==> src/rtl/nnoc_pkg.sv <==
// Shared definitions for the byte-wide shift path: deserializer state
// encoding and the word width used by the shift-register chain.
package nnoc_pkg;

    localparam int unsigned WORD_WIDTH = 8;

    typedef enum logic {
        FILL = 1'b0,
        HOLD = 1'b1
    } deser_state_t;

endpackage

==> src/rtl/word_deserializer.sv <==
// Packs LANES consecutive WIDTH-bit words into one output vector.
// A single holding register plus fill index gives full-rate streaming.
module word_deserializer
    import nnoc_pkg::*;
#(
    parameter int unsigned LANES = 4,
    parameter int unsigned WIDTH = WORD_WIDTH
) (
    input  logic                       clk,
    input  logic                       reset,
    input  logic                       in_valid,
    output logic                       in_ready,
    input  logic [WIDTH-1:0]           in_data,
    input  logic                       in_last,
    output logic                       out_valid,
    input  logic                       out_ready,
    output logic [LANES*WIDTH-1:0]     out_data,
    output logic [$clog2(LANES+1)-1:0] out_count
);

    localparam int unsigned IDXW = (LANES > 1) ? $clog2(LANES) : 1;
    localparam int unsigned CW   = $clog2(LANES + 1);
    localparam logic [IDXW-1:0] LAST_IDX = IDXW'(LANES - 1);

    deser_state_t            state_q;
    logic [IDXW-1:0]         idx_q;
    logic [LANES*WIDTH-1:0]  data_q;
    logic [CW-1:0]           count_q;
    logic                    valid_q;

    logic                    in_fire;
    logic [LANES*WIDTH-1:0]  restart_d;

    // out_ready -> in_ready is the only combinational path into in_ready.
    assign in_ready  = !reset && ((state_q == FILL) || out_ready);
    assign in_fire   = in_valid && in_ready;
    assign restart_d = {{((LANES-1)*WIDTH){1'b0}}, in_data};

    assign out_valid = valid_q;
    assign out_data  = data_q;
    assign out_count = count_q;

    always_ff @(posedge clk) begin
        if (reset) begin
            state_q <= FILL;
            idx_q   <= '0;
            data_q  <= '0;
            count_q <= '0;
            valid_q <= 1'b0;
        end else begin
            case (state_q)
                FILL: begin
                    if (in_fire) begin
                        data_q[idx_q*WIDTH +: WIDTH] <= in_data;
                        if ((idx_q == LAST_IDX) || in_last) begin
                            state_q <= HOLD;
                            valid_q <= 1'b1;
                            count_q <= CW'(idx_q) + CW'(1);
                            idx_q   <= '0;
                        end else begin
                            idx_q <= idx_q + IDXW'(1);
                        end
                    end
                end
                HOLD: begin
                    if (out_ready) begin
                        if (in_valid) begin
                            // Handoff: new word starts the next vector in lane 0.
                            data_q <= restart_d;
                            if ((LANES == 1) || in_last) begin
                                count_q <= CW'(1);
                            end else begin
                                state_q <= FILL;
                                valid_q <= 1'b0;
                                idx_q   <= IDXW'(1);
                            end
                        end else begin
                            state_q <= FILL;
                            valid_q <= 1'b0;
                            data_q  <= '0;
                        end
                    end
                end
                default: begin
                    state_q <= FILL;
                    valid_q <= 1'b0;
                end
            endcase
        end
    end

endmodule
==> config.mk <==
export PLATFORM = ihp-sg13g2
export DESIGN_NAME = word_deserializer
export DESIGN_NICKNAME = d
export VERILOG_FILES = /design/src/rtl/nnoc_pkg.sv /design/src/rtl/word_deserializer.sv
export SDC_FILE = /design/constraint.sdc
export NUM_CORES = 1
export LEC_CHECK = 0
export BUFFER_PORTS_ARGS = -buffer_cell sg13g2_buf_2
export CORE_MARGIN = 20
export CORE_UTILIZATION = 53
export CTS_CLUSTER_DIAMETER = 50
export DETAILED_ROUTE_END_ITERATION = 12
export PLACE_DENSITY = 0.81
export SKIP_LAST_GASP = 1
export SYNTH_ARGS = -nofsm -noshare
export SYNTH_HDL_FRONTEND = slang
export SYNTH_SLANG_ARGS = --single-unit
==> constraint.sdc <==
create_clock -name clk -period 1.5 [get_ports clk]
set_clock_uncertainty 0.2 [all_clocks]
set_input_delay 0.225 -clock clk [delete_from_list [all_inputs] [get_ports clk]]
set_output_delay 0.225 -clock clk [all_outputs]
set_load 0.05 [all_outputs]
==> results.md, run 1 <==
- Fmax: 0.730 GHz
- Overflow after GRT: 0
- Diodes inserted: 0
- # setup viols final: 0
- H-tree depth: 3
- R2r setup slk: 0.27 ns
- Final core utilization: 0.727
- Fin area: 0.00438 mm²
- Register bit count reported by yosys: 39
- Final WL: 6920 µm
- Max-fanout violation count: 0
- Die footprint: 0.0145 mm²
- Seq pwr share: 0.703
- Worst r2r dst: out_data[31]
- Iteration-0 DRC Markers: 114
- CP max FO: 6
- Worst vdd ir: 3170 µV
- Commonest non-fill, non-tap cell in the layout: buf_2
- Average cell area after synthesis: 16.8 µm²
- Comb pwr share: 0.080
- Compound-Gate Fraction of Synth Area: 0.141
- I/O pin count: 50
- First-pass GRT wire length: 10,700 µm
- DRT antenna net count: 0
- Initial core utilization: 0.567
- Worst Hold Launch: in_valid
- NumNets Final: 325
- Pins Over Slew Limit: 0
- Synthesized area: 0.00342 mm²
- Clock power share: 0.217
- Clk Latency, worst-skew pair: 0.22 ns
- RSZ-0062 raised after global routing: no
- Post-synthesis cell count: 204
- Yosys warnings: 1
- Worst Tran Pin Value: 0.297 ns
- Total CTS buffers: 9
- Psw: 342 µW
- Slew HR: 0.881
- CP required: 1.07 ns
- Share of the yosys chip area belonging to registers: 0.559
- # Taps: 0
- Largest family of logic cells by synthesized area: simple AND/OR/NAND/NOR gates
- Tcrit/Tclk final: 0.913
- Switch share: 0.167
- CP Capture Type: output pin
- Simple-gate portion of the synthesized area: 0.236
- Mux share of post-synthesis cell area: 0.0106
- All-Layer GR Usage: 0.0694
- Largest net degree at the start of global routing: 9
- Worst hold slack: 0.0594 ns
- Commonest cells after routing, fill and taps aside: buf_2 (49), a21oi_1 (42), dfrbpq_1 (39), tiehi (39)
- Gpl congestion: 0.490
- Die Y: 120 µm
- Std-Cell Rows: 20
- Pwr Density: 469 mW/mm²
- Clk pin slew, worst setup/hold paths: 0.04 ns
- Register area: 0.00191 mm²
- CTS tree: built
- Leak: 124 nW
- Die width: 120 µm
- Run status: finished clean
- Area Growth Syn to Fin: 28.1%
- Vias in the first global route: 1,721
- Clk buf depth: 2
- Root Buffer: buf_4
- CTS sink count: 39
- DRC violations left: 0
- Hold WC Path Type: input port to register
- End of the worst hold path: out_count[2]
- Core ar.: 0.00602 mm²
- Max Cap Viol: 0
- Final setup TNS: 0 ns
- Vias per inst: 5.44
- Fillers: 285
- CP Launch Point: state_q
- Area occupied by multi-input gates: 0.00132 mm²
- WS Path Type: register to output pin
- Iteration count of the initial detailed-routing pass: 4
- Worst EP arrival: 0.94 ns
- Internal Power: 1.71 mW
- Initial antenna violation count: 0
- Min cycle time layout: 1.37 ns
- Hold path cells: 3
- RR Startpoint: state_q
- Share of layout cells above drive strength 1: 0.199
- Placed Area: 0.00409 mm²
- Routed wire length per instance: 22.2 µm
- Yosys cell types: 24
- Startpoint Class: register
- Final hold violations: 0
- Post-CTS Setup Bufs: 0
- Via count: 1,691
- DP HPWL: 5310 µm
- Post-synthesis xor/xnor area fraction: 0
- Worst reg-to-reg path cell count: 5
- Number of buffers added on ports: 49
-- what timing repair did --
item,4_1_cts,5_1_grt
endpoints found under the hold margin,14,0
hold buffers,9,0
gates resized for setup,0,1
endpoints found under the setup margin,0,1
-- area by class of cell --
| type | instances | share of cell area |
|---|---|---|
| clock buffers | 9 | 0.0298 |
| tie cells | 39 | 0.0646 |
| flip-flops and latches | 39 | 0.436 |
| clock inverters | 1 | 0.00124 |
| multi-input cells | 146 | 0.302 |
| inverters | 3 | 0.00414 |
| repair buffers | 74 | 0.162 |
-- registers in the layout (all words and copies together), names as in the netlist --
name       flops
out_data      32
out_count      3
idx_q          2
out_valid      1
state_q        1
-- Yosys cell counts --
library cell  number  area share
o21ai_1            8       0.021
nor2b_1            2      0.0053
inv_1              3      0.0048
a21oi_2            1      0.0042
and3_1             1      0.0037
buf_1              8       0.017
a21o_1             1      0.0037
and2_1             2      0.0053
tiehi              1      0.0021
nand3_1           34       0.090
nor3_2             2      0.0096
buf_4              2      0.0085
nor3_1             2      0.0053
or3_1              2      0.0074
mux2_1             2       0.011
or4_1              3       0.013
buf_8              2       0.014
nor2_1             5       0.011
a21oi_1           42        0.11
dfrbpq_1          39        0.56
or2_1              2      0.0053
nand2_1           34       0.072
nand2b_1           3      0.0080
buf_2              3      0.0080
-- worst max-delay path: stages, from the launching register on --
cell,delay [ns]
dfrbpq_1,0.24
buf_1,0.15
inv_2,0.07
nor2_1,0.09
nor2_1,0.04
buf_2,0.14
-- worst max path at each step --
| stage | endpoint | slack (ns) |
|---|---|---|
| final | in_ready | 0.13 |
| after floorplan | in_ready | 0.31 |
| after global placement | out_data[1] | 0.24 |
| after detailed placement | out_data[10] | 0.22 |
| after CTS | in_ready | 0.08 |
| after global routing | in_ready | 0.04 |
-- routing by layer --
layer,vias to the layer above,wire length [µm],global-route usage,part of all wire
Metal1,911,-,-,-
Metal4,0,141,0.00201,0.020
Metal2,748,3750,0.179,0.54
Metal5,-,0,0,0
Metal3,32,3030,0.106,0.44
-- logic make-up (layout without fill, tap and decap cells) --
group	after synthesis	in the layout
compound gates	52	52
buf+inv	18	87
flops	39	39
mux	2	2
other cells	1	39
simple gates	92	92
-- power by group through the flow --
stage / combinational [mW] / sequential [mW] / clock, mW
2_1_floorplan: 0.0744 / 1.49 / 0
3_3_place_gp: 0.147 / 1.46 / 0
3_5_place_dp: 0.148 / 1.46 / 0
4_1_cts: 0.163 / 1.44 / 0.459
5_1_grt: 0.180 / 1.44 / 0.506
6_report: 0.165 / 1.44 / 0.445
-- stage by stage --
step                      cells  total power [mW]  worst slack, ns
after floorplan             242              1.56            0.308
after global placement      292              1.60            0.242
after detailed placement    292              1.61            0.219
after CTS                   311              2.06           0.0795
after global routing        311              2.13           0.0420
final                       311              2.05            0.130
No activity file was read; power rests on OpenSTA's default activity.
==> run 2: changes to the inputs <==
==> constraint.sdc (replaced) <==
create_clock -name clk -period 1.5 [get_ports clk]
set_clock_uncertainty 0.2 [all_clocks]
set_input_delay 0.225 -clock clk [delete_from_list [all_inputs] [get_ports clk]]
set_output_delay 0.225 -clock clk [all_outputs]
set_load 0.005 [all_outputs]
==> run 2 against run 1 <==
First-iteration DRC count unchanged. Total power down 1.6%. Clock power is essentially flat. Via count is the same. Core utilization is essentially flat. Final area is essentially flat. Global-route usage stayed put. Combinational power down 20%.
==> results.md, run 2 (synthesized netlist as in run 1, its figures left out) <==
- Run status: finished clean
- Largest net degree at the start of global routing: 9
- Leak: 124 nW
- All-Layer GR Usage: 0.0694
- Register area: 0.00191 mm²
- Via count: 1,691
- I/O pin count: 50
- Max Cap Viol: 0
- Fin worst setup slack: 0.152 ns
- Area Growth Syn to Fin: 28.0%
- Core ar.: 0.00602 mm²
- Slowest-stage cell, CP: dfrbpq_1
- Pins Over Slew Limit: 0
- Clk pin slew, worst setup/hold paths: 0.04 ns
- Startpoint Class: register
- Die footprint: 0.0145 mm²
- DRT antenna net count: 0
- Total CTS buffers: 9
- Initial antenna violation count: 0
- CP Capture Type: output pin
- Worst EP arrival: 0.92 ns
- Iteration-0 DRC Markers: 114
- Placed Cells: 292
- Fillers: 285
- Slew HR: 0.881
- Fmax: 0.742 GHz
- Clk Latency, worst-skew pair: 0.22 ns
- Area occupied by multi-input gates: 0.00132 mm²
- Final Total Pwr: 2.02 mW
- Overflow after GRT: 0
- Final hold violations: 0
- Commonest non-fill, non-tap cell in the layout: buf_2
- Die Y: 120 µm
- Max-fanout violation count: 0
- Clk buf depth: 2
- Vias per inst: 5.44
- Std-Cell Rows: 20
- Worst vdd ir: 3130 µV
- Max FFs per register: 32
- CP required: 1.07 ns
- Initial core utilization: 0.567
- # setup viols final: 0
- Finished Layout Cells: 311
- Post-CTS Setup Bufs: 0
- Pwr Density: 461 mW/mm²
- H-tree depth: 3
- Crit path cell chain: buf_1 -> inv_1 -> nor2_1 -> nor2_1 -> buf_2
- Diodes inserted: 0
- RSZ-0062 raised after global routing: no
- Final setup TNS: 0 ns
- Commonest cells after routing, fill and taps aside: buf_2 (49), a21oi_1 (42), dfrbpq_1 (39), tiehi (39)
- Number of buffers added on ports: 49
- Iteration count of the initial detailed-routing pass: 4
- DRC violations left: 0
- First-pass GRT wire length: 10,700 µm
- Die width: 120 µm
- Most used cell, CP: nor2_1
- Min cycle time layout: 1.35 ns
- Root Buffer: buf_4
- Routed wire length per instance: 22.2 µm
- DP HPWL: 5310 µm
- NumNets Final: 325
- Hold WC Path Type: input port to register
- CTS sink count: 39
- CP max FO: 6
- Share of layout cells above drive strength 1: 0.196
- CTS tree: built
- CP peak stage delay: 0.24 ns
- WS Path Type: register to output pin
- Pre-CTS setup slack: 0.219 ns
- Final WL: 6920 µm
- Worst Tran Pin Value: 0.297 ns
- # Taps: 0
- Vias in the first global route: 1,721
- Gpl congestion: 0.490
- Tcrit/Tclk final: 0.899
[run 2: what timing repair did]
| item | CTS | global route |
|---|---|---|
| hold buffers | 9 | 0 |
| gates resized for setup | 0 | 0 |
| endpoints found under the hold margin | 14 | 0 |
[run 2: per-layer routing]
layer	track usage	vias up	routed length, µm
Metal1	-	911	-
Metal2	0.179	748	3750
Metal3	0.106	32	3030
Metal4	0.00201	0	141
Metal5	0	-	0
[run 2: power by group]
part	switching, mW	internal [mW]	total, mW
clock	0.224	0.222	0.445
combinational	0.0769	0.0549	0.132
sequential	0.00909	1.43	1.44
[run 2: final timing paths]
kind | from | endpoint | slack (ns) | cells after the start
hold / removal | in_valid | out_count[2] | 0.06 | 3
setup / recovery | state_q | in_ready | 0.15 | 5
hold reg to reg | out_data[19] | out_data[19] | 0.10 | 2
setup reg to reg | state_q | out_data[31] | 0.27 | 5
[run 2: final cells by class]
class	count	area share
flip-flops and latches	39	0.437
multi-input cells	146	0.302
repair buffers	74	0.162
tie cells	39	0.0647
clock buffers	9	0.0299
inverters	3	0.00373
clock inverters	1	0.00124
[run 2: through the flow]
stage | hold slack [ns] | util | instance area [µm²]
4_1_cts | 0.0472 | 0.727 | 4380
2_1_floorplan | 0.0898 | - | 3690
3_3_place_gp | 0.0896 | 0.680 | 4090
3_5_place_dp | 0.0947 | 0.680 | 4090
5_1_grt | 0.0473 | 0.727 | 4380
6_report | 0.0594 | 0.727 | 4380
[run 2: critical path: cells and delay by family (launching register included)]
family | cells | cell delay (ns)
DFF | 1 | 0.24
buffers and inverters | 3 | 0.33
and+or+nand+nor | 2 | 0.14
